File: src/rtl/delay_chain_calibrator_if.sv
`default_nettype none
// ============================================================================
// Module   : delay_chain_calibrator_if
// Brief    : Control, result and ring-mux signals of the delay-chain calibrator.
//            Optional min/max fields exist when DLYCAL_MINMAX_EN is defined.
// Revision : 1.0 - initial release
// ============================================================================
interface delay_chain_calibrator_if #(
    parameter int TAP_W = 3,
    parameter int CNT_W = 16
);
    logic             start;
    logic             abort;
    logic             ring_in;
    logic             ring_en;
    logic [TAP_W-1:0] tap_sel;
    logic             busy;
    logic             done;
    logic             result_valid;
    logic [TAP_W-1:0] result_tap;
    logic [CNT_W-1:0] result_count;
    logic             result_ovf;
`ifdef DLYCAL_MINMAX_EN
    logic [CNT_W-1:0] min_count;
    logic [CNT_W-1:0] max_count;
    logic [TAP_W-1:0] min_tap;
    logic [TAP_W-1:0] max_tap;
`endif

    // Calibrator side
    modport master (
        input  start, abort, ring_in,
        output ring_en, tap_sel, busy, done,
               result_valid, result_tap, result_count, result_ovf
`ifdef DLYCAL_MINMAX_EN
        , output min_count, max_count, min_tap, max_tap
`endif
    );

    // Controller / ring-mux side
    modport slave (
        output start, abort, ring_in,
        input  ring_en, tap_sel, busy, done,
               result_valid, result_tap, result_count, result_ovf
`ifdef DLYCAL_MINMAX_EN
        , input min_count, max_count, min_tap, max_tap
`endif
    );
endinterface
`default_nettype wire

File: src/rtl/delay_chain_calibrator.sv
`default_nettype none
// ============================================================================
// Module   : delay_chain_calibrator
// Brief    : Sweeps the ring-oscillator tap select and counts ring edges per tap
//            over a fixed gate window. Macro DLYCAL_MINMAX_EN adds min/max tracking.
// Revision : 1.0 - initial release
// ============================================================================
module delay_chain_calibrator #(
    parameter int NUM_TAPS      = 8,
    parameter int TAP_W         = 3,
    parameter int CNT_W         = 16,
    parameter int GATE_CYCLES   = 1024,
    parameter int SETTLE_CYCLES = 16
) (
    input  wire logic                clk,
    input  wire logic                rst,
    delay_chain_calibrator_if.master bus
);
    localparam logic [2:0] c_ST_IDLE    = 3'd0;
    localparam logic [2:0] c_ST_SWITCH  = 3'd1;
    localparam logic [2:0] c_ST_SETTLE  = 3'd2;
    localparam logic [2:0] c_ST_MEASURE = 3'd3;
    localparam logic [2:0] c_ST_DONE    = 3'd4;

    localparam int c_PH_MAX = (GATE_CYCLES > SETTLE_CYCLES) ? GATE_CYCLES : SETTLE_CYCLES;
    localparam int c_PH_W   = $clog2(c_PH_MAX + 1);
    localparam logic [c_PH_W-1:0] c_SETTLE_LAST = c_PH_W'(SETTLE_CYCLES - 1);
    localparam logic [c_PH_W-1:0] c_GATE_LAST   = c_PH_W'(GATE_CYCLES - 1);
    localparam logic [TAP_W-1:0]  c_LAST_TAP    = TAP_W'(NUM_TAPS - 1);

    logic [2:0]        r_state;
    logic [2:0]        w_state_nxt;
    logic              r_sync1;
    logic              r_sync2;
    logic              r_prev;
    logic [c_PH_W-1:0] r_ph;
    logic [TAP_W-1:0]  r_tap;
    logic [CNT_W-1:0]  r_count;
    logic [CNT_W-1:0]  w_count_nxt;
    logic              r_ovf;
    logic              w_ovf_nxt;
    logic              r_res_valid;
    logic [TAP_W-1:0]  r_res_tap;
    logic [CNT_W-1:0]  r_res_count;
    logic              r_res_ovf;
    logic              w_rise;
    logic              w_settle_last;
    logic              w_gate_last;
    logic              w_last_tap;
    logic              w_capture;
    logic              w_start_ok;
    logic              w_ring_en;
    logic              w_busy;
    logic              w_done;

    assign w_rise        = r_sync2 & ~r_prev;
    assign w_settle_last = (r_state == c_ST_SETTLE) && (r_ph == c_SETTLE_LAST);
    assign w_gate_last   = (r_state == c_ST_MEASURE) && (r_ph == c_GATE_LAST);
    assign w_last_tap    = (r_tap == c_LAST_TAP);
    assign w_capture     = w_gate_last && !bus.abort;
    assign w_start_ok    = (r_state == c_ST_IDLE) && bus.start && !bus.abort;
    // Saturating count; ovf marks an edge that arrived with the counter already full
    assign w_count_nxt   = (w_rise && !(&r_count)) ? r_count + 1'b1 : r_count;
    assign w_ovf_nxt     = r_ovf | (w_rise & (&r_count));

    always_ff @(posedge clk) begin
        if (rst) begin
            r_state <= c_ST_IDLE;
        end else begin
            r_state <= w_state_nxt;
        end
    end

    always_comb begin
        w_state_nxt = r_state;
        if (bus.abort) begin
            w_state_nxt = c_ST_IDLE;
        end else begin
            case (r_state)
                c_ST_IDLE:    if (bus.start) w_state_nxt = c_ST_SWITCH;
                c_ST_SWITCH:  w_state_nxt = c_ST_SETTLE;
                c_ST_SETTLE:  if (w_settle_last) w_state_nxt = c_ST_MEASURE;
                c_ST_MEASURE: if (w_gate_last) w_state_nxt = w_last_tap ? c_ST_DONE : c_ST_SWITCH;
                c_ST_DONE:    w_state_nxt = c_ST_IDLE;
                default:      w_state_nxt = c_ST_IDLE;
            endcase
        end
    end

    always_comb begin
        w_ring_en = 1'b0;
        w_busy    = 1'b1;
        w_done    = 1'b0;
        case (r_state)
            c_ST_IDLE:                 w_busy    = 1'b0;
            c_ST_SETTLE, c_ST_MEASURE: w_ring_en = 1'b1;
            c_ST_DONE:                 w_done    = 1'b1;
            default:                   ;
        endcase
    end

    // Two-flop synchroniser; prev is forced low while the mux switches taps
    always_ff @(posedge clk) begin
        if (rst) begin
            r_sync1 <= 1'b0;
            r_sync2 <= 1'b0;
            r_prev  <= 1'b0;
        end else begin
            r_sync1 <= bus.ring_in;
            r_sync2 <= r_sync1;
            r_prev  <= (r_state == c_ST_SWITCH) ? 1'b0 : r_sync2;
        end
    end

    always_ff @(posedge clk) begin
        if (rst) begin
            r_tap   <= '0;
            r_ph    <= '0;
            r_count <= '0;
            r_ovf   <= 1'b0;
        end else if (bus.abort) begin
            r_tap <= '0;
            r_ph  <= '0;
        end else begin
            case (r_state)
                c_ST_SWITCH: begin
                    r_ph    <= '0;
                    r_count <= '0;
                    r_ovf   <= 1'b0;
                end
                c_ST_SETTLE: r_ph <= w_settle_last ? '0 : r_ph + 1'b1;
                c_ST_MEASURE: begin
                    r_count <= w_count_nxt;
                    r_ovf   <= w_ovf_nxt;
                    r_ph    <= r_ph + 1'b1;
                    if (w_gate_last) begin
                        r_tap <= w_last_tap ? '0 : r_tap + 1'b1;
                    end
                end
                default: r_tap <= '0;
            endcase
        end
    end

    always_ff @(posedge clk) begin
        if (rst) begin
            r_res_valid <= 1'b0;
            r_res_tap   <= '0;
            r_res_count <= '0;
            r_res_ovf   <= 1'b0;
        end else begin
            r_res_valid <= w_capture;
            if (w_capture) begin
                r_res_tap   <= r_tap;
                r_res_count <= w_count_nxt;
                r_res_ovf   <= w_ovf_nxt;
            end
        end
    end

    assign bus.ring_en      = w_ring_en;
    assign bus.tap_sel      = r_tap;
    assign bus.busy         = w_busy;
    assign bus.done         = w_done;
    assign bus.result_valid = r_res_valid;
    assign bus.result_tap   = r_res_tap;
    assign bus.result_count = r_res_count;
    assign bus.result_ovf   = r_res_ovf;

`ifdef DLYCAL_MINMAX_EN
    logic [CNT_W-1:0] r_min_count;
    logic [CNT_W-1:0] r_max_count;
    logic [TAP_W-1:0] r_min_tap;
    logic [TAP_W-1:0] r_max_tap;

    // Updated alongside the result capture so the final tap is included when done pulses
    always_ff @(posedge clk) begin
        if (rst || w_start_ok) begin
            r_min_count <= '0;
            r_max_count <= '0;
            r_min_tap   <= '0;
            r_max_tap   <= '0;
        end else if (w_capture) begin
            if ((r_tap == '0) || (w_count_nxt < r_min_count)) begin
                r_min_count <= w_count_nxt;
                r_min_tap   <= r_tap;
            end
            if ((r_tap == '0) || (w_count_nxt > r_max_count)) begin
                r_max_count <= w_count_nxt;
                r_max_tap   <= r_tap;
            end
        end
    end

    assign bus.min_count = r_min_count;
    assign bus.max_count = r_max_count;
    assign bus.min_tap   = r_min_tap;
    assign bus.max_tap   = r_max_tap;
`endif
endmodule
`default_nettype wire
File: src/flat_wrapper.sv
// flat-port wrapper written by rule: the top's interface ports become plain ports
module delay_chain_calibrator_flat 
#(
    parameter int NUM_TAPS      = 8,
    parameter int TAP_W         = 3,
    parameter int CNT_W         = 16,
    parameter int GATE_CYCLES   = 1024,
    parameter int SETTLE_CYCLES = 16
)
  (clk, rst, bus_start, bus_abort, bus_ring_in, bus_ring_en, bus_tap_sel, bus_busy, bus_done, bus_result_valid, bus_result_tap, bus_result_count, bus_result_ovf);
  delay_chain_calibrator_if #(.TAP_W(TAP_W), .CNT_W(CNT_W)) bus_i ();
  input  wire logic clk;
  input  wire logic rst;
  input wire logic [$bits(bus_i.start)-1:0] bus_start;
  input wire logic [$bits(bus_i.abort)-1:0] bus_abort;
  input wire logic [$bits(bus_i.ring_in)-1:0] bus_ring_in;
  output wire logic [$bits(bus_i.ring_en)-1:0] bus_ring_en;
  output wire logic [$bits(bus_i.tap_sel)-1:0] bus_tap_sel;
  output wire logic [$bits(bus_i.busy)-1:0] bus_busy;
  output wire logic [$bits(bus_i.done)-1:0] bus_done;
  output wire logic [$bits(bus_i.result_valid)-1:0] bus_result_valid;
  output wire logic [$bits(bus_i.result_tap)-1:0] bus_result_tap;
  output wire logic [$bits(bus_i.result_count)-1:0] bus_result_count;
  output wire logic [$bits(bus_i.result_ovf)-1:0] bus_result_ovf;
  assign bus_i.start = bus_start;
  assign bus_i.abort = bus_abort;
  assign bus_i.ring_in = bus_ring_in;
  assign bus_ring_en = bus_i.ring_en;
  assign bus_tap_sel = bus_i.tap_sel;
  assign bus_busy = bus_i.busy;
  assign bus_done = bus_i.done;
  assign bus_result_valid = bus_i.result_valid;
  assign bus_result_tap = bus_i.result_tap;
  assign bus_result_count = bus_i.result_count;
  assign bus_result_ovf = bus_i.result_ovf;
  delay_chain_calibrator #(.NUM_TAPS(NUM_TAPS), .TAP_W(TAP_W), .CNT_W(CNT_W), .GATE_CYCLES(GATE_CYCLES), .SETTLE_CYCLES(SETTLE_CYCLES)) u_core (.clk(clk), .rst(rst), .bus(bus_i));
endmodule
File: config.mk
export PLATFORM = ihp-sg13g2
export DESIGN_NAME = delay_chain_calibrator_flat
export DESIGN_NICKNAME = d
export VERILOG_FILES = /design/src/rtl/delay_chain_calibrator_if.sv /design/src/rtl/delay_chain_calibrator.sv /design/src/flat_wrapper.sv
export SDC_FILE = /design/constraint.sdc
export NUM_CORES = 1
export LEC_CHECK = 0
export ABC_AREA = 1
export BUFFER_PORTS_ARGS = -buffer_cell sg13g2_buf_2
export CORE_ASPECT_RATIO = 1.25
export CORE_MARGIN = 20
export CORE_UTILIZATION = 25
export DETAILED_ROUTE_END_ITERATION = 6
export PLACE_DENSITY = 0.52
export SYNTH_ARGS = -nofsm -noshare
export SYNTH_HDL_FRONTEND = slang
export SYNTH_SLANG_ARGS = --single-unit
File: constraint.sdc
create_clock -name clk -period 1.61 [get_ports clk]
set_input_delay 0.322 -clock clk [delete_from_list [all_inputs] [get_ports clk]]
set_output_delay 0.322 -clock clk [all_outputs]
set_load 0.02 [all_outputs]
==> results by group <==
Run
  – Total of max-cap violations: 0

Setup path
  – WP data required: between 1.5 and 2 ns
  – Crit path cell chain: nand2_2, nor3_2, nand3_1, nor2_2, nand3_1, nor2_2, nand2_2, buf_1, o21ai_1, a21oi_1
  – Worst reg-to-reg setup slack: approximately 0.18 ns
  – Largest stage delay, worst path: between 0.2 and 0.25 ns
  – Crit path capture type: flop
  – CP max FO: 8
  – Crit-path leading delay family: simple AND/OR/NAND/NOR gates
  – Reg2Reg Depth: 10
  – CP arrival: around 1.6 ns
  – Crit path buf inv count: 1
  – WP depth: 10
  – Startpoint Class: flop
  – Critical path's slowest cell: dfrbpq_1
  – Critical path type: reg2reg

CTS
  – Clock slew at reported path FFs: roughly 0.03 ns
  – Clk root buf: buf_8
  – Worst-Skew Late Latency: 0.29 ns
  – Hold_buf cts: 0
  – Total CTS buffers: 17
  – H-tree depth: 4
  – Clock tree buffer depth: 2
  – # clock sinks: 58
  – CTS tree: done

Global route
  – First-pass GRT wire length: around 16000 µm
  – GRT overflow: 0
  – Largest net degree at the start of global routing: 17
  – Number of global-route vias before repair: around 2600
  – Total GRT Usage: ~4%
  – Initial antenna violation count: 0

STA
  – Clock period minus worst slack: between 1 and 1.5 ns
  – Slew margin rel.: a little over four fifths
  – RSZ-0062 raised after global routing: true
  – Max-fanout violation count: 1
  – Highest clock rate: between 600 and 700 MHz
  – Worst-Margin Slew: just under 0.4 ns
  – Final Setup Violations: 0
  – Final period util: 89.0%
  – Slew Limit Fails: 0
  – Skew final: between 0.007 and 0.008 ns
  – Setup TNS: 0 ns
  – Fin. Hold Viols: 0

Power
  – Leakage: slightly below 0.9 µW
  – Flop pwr share: between 40% and 50%
  – Clock Power Share: 50.0%
  – Pint: around 3500 µW
  – Max VDD drop: between 4 and 5 mV
  – Pwr/cell area: roughly 600 nW/µm²
  – Portion of total power attributed to combinational logic: 2.0%
  – Switching pwr: 608 µW
  – Switching share of power: between 10% and 20%

Die
  – Cell row count: 42
  – Tap cell count: 0
  – Die Wd: 171 µm
  – Ports: 32
  – Die outline height: around 200 µm
  – Core Box Area: 20700 µm²
  – Initial core utilization: roughly a quarter
  – Die area: about 35000 µm²

Yosys
  – Sequential area share after synthesis: a little over half
  – Syn Std Cell Area: about 5400 µm²
  – #FFs+latches synth: 58
  – Ys flop type: dfrbpq_1
  – Most common cell in the netlist: nand2_1
  – Distinct cell type count after synthesis: 25
  – Top post-synthesis cells by area: dfrbpq_1 (53%), nand2_1 (8.4%), a21oi_1 (8.1%)
  – Post-synth top area share: 53.0%
  – Ys Warns: 1
  – Syn Area/Cell: around 15 µm²
  – Synth top cells by count: nand2_1 (62), dfrbpq_1 (58), a21oi_1 (48), inv_1 (48), nor2_1 (38)
  – Synthesized instance count: roughly 360
  – Area leader, netlist: dfrbpq_1

Layout
  – Antenna diode count: 0
  – Final Cell Area: slightly below 7000 µm²
  – Layout cell share with drive strength beyond 1: a little over an eighth
  – Fillers: around 1400
  – Nets: about 490
  – P&R area growth vs syn: 29.6%

Route
  – Initial DRC Count: about 110
  – Antenna-violating nets left: 0
  – # DRC: 0
  – WL/cell: just under 20 µm
  – Via density: roughly 5.2
  – WL final: about 9700 µm
  – Drt first pass iters: 4
  – Vias: about 2500

Placed design
  – Port Buffers: 31
  – Placed inst area: 6120 µm²
  – Detailed Place HPWL: ~7600 µm
  – GPL Wtd Cong: 0.480

Outcome
  – Failing checks: fanout limit
  – Status: finished with violations

Min path
  – Worst hold path depth: 2
  – HP Class: in2reg
worst reg2reg max path, delay by kind of cell, from the launching register on:
family | cells | stage delay [ns]
flip-flops | 1 | 0.21
AO/OA/AOI/OAI | 2 | 0.16
buffers and inverters | 1 | 0.16
AND/OR/NAND/NOR | 7 | 0.78
cell families after synthesis:
| logic type | count (synthesis) | share of synthesized area, % |
|---|---|---|
| other cells | 1 | 0.136 |
| xor+xnor | 6 | 1.63 |
| simple gates | 169 | 26.3 |
| compound gates | 71 | 12.2 |
| flops | 58 | 53.0 |
| buf+inv | 58 | 6.78 |
layout make-up:
cell class              count  area [µm²]  area share (%)
clock buffers              17         749            10.8
clock inverters             6        32.7           0.470
inverters                  49         272            3.92
multi-input cells         246        2150            31.0
flip-flops and latches     58        2840            40.9
tie cells                  58         421            6.06
repair buffers             56         474            6.82
final timing paths:
path | start | to
max | u_core.r_ph[0] | u_core.bus.result_tap[2]
min | rst | u_core.r_sync1
min reg2reg | u_core.r_sync1 | u_core.r_sync2
max reg2reg | u_core.r_ph[0] | u_core.bus.result_tap[2]
metrics by stage:
| stage | setup slack [ns] | util (%) | total power, µW | std cells | hold slack, ns |
|---|---|---|---|---|---|
| final | 0.176 | 33.5 | 4080 | 490 | 0.172 |
| after global routing | -0.0207 | 33.5 | 4210 | 490 | 0.163 |
| after CTS | 0.0918 | 33.3 | 4120 | 486 | 0.158 |
| after detailed placement | 0.0972 | 29.5 | 2060 | 463 | 0.251 |
| after global placement | 0.160 | 29.5 | 2060 | 463 | 0.250 |
| after floorplan | 0.331 | - | 2030 | 420 | 0.246 |
timing repair:
action                     CTS  global route
gates resized for setup      0             4
setup endpoints to repair    0            26
hold endpoints to repair     0             0
setup buffers                0             4
state kept, by name, summed over array words and instances, names as in the netlist:
register / cells
u_core.bus.result_ovf: 1
u_core.bus.result_count: 16
u_core.bus.result_tap: 3
u_core.r_ph: 11
u_core.r_state: 3
u_core.r_count: 16
u_core.r_sync1: 1
u_core.r_ovf: 1
u_core.bus.tap_sel: 3
u_core.bus.result_valid: 1
u_core.r_sync2: 1
u_core.r_prev: 1
cell usage in the layout (no fill, tap or decap):
| cell | count |
|---|---|
| o21ai_1 | 21 |
| nor3_1 | 17 |
| nand2_1 | 61 |
| buf_1 | 22 |
| nand4_1 | 2 |
| inv_4 | 1 |
| a221oi_1 | 1 |
| xnor2_1 | 4 |
| tiehi | 58 |
| nand3_1 | 20 |
| buf_16 | 16 |
| nor2b_2 | 1 |
| nor2_1 | 38 |
| buf_8 | 1 |
| dfrbpq_1 | 58 |
| nor2b_1 | 8 |
| a21oi_1 | 48 |
| buf_4 | 1 |
| nand2b_1 | 8 |
| nor2_2 | 5 |
| buf_2 | 33 |
| nor4_1 | 1 |
| nand2_2 | 3 |
| inv_1 | 54 |
| xor2_1 | 2 |
| a22oi_1 | 1 |
| nor3_2 | 5 |
power groups by stage:
stage	sequential [µW]	combinational [µW]	clock, µW
2_1_floorplan	1980	52.9	0
3_3_place_gp	1980	79.1	0
3_5_place_dp	1980	79.1	0
4_1_cts	1960	79.2	2080
5_1_grt	1960	93.2	2150
6_report	1960	80.0	2040
metal layers:
layer	global-route usage, %	wire length [µm]
Metal3	6.34	4180
Metal2	10.4	5470
Metal5	0	0
Metal4	0	83
Note: power is estimated with default switching activity, not from simulation.
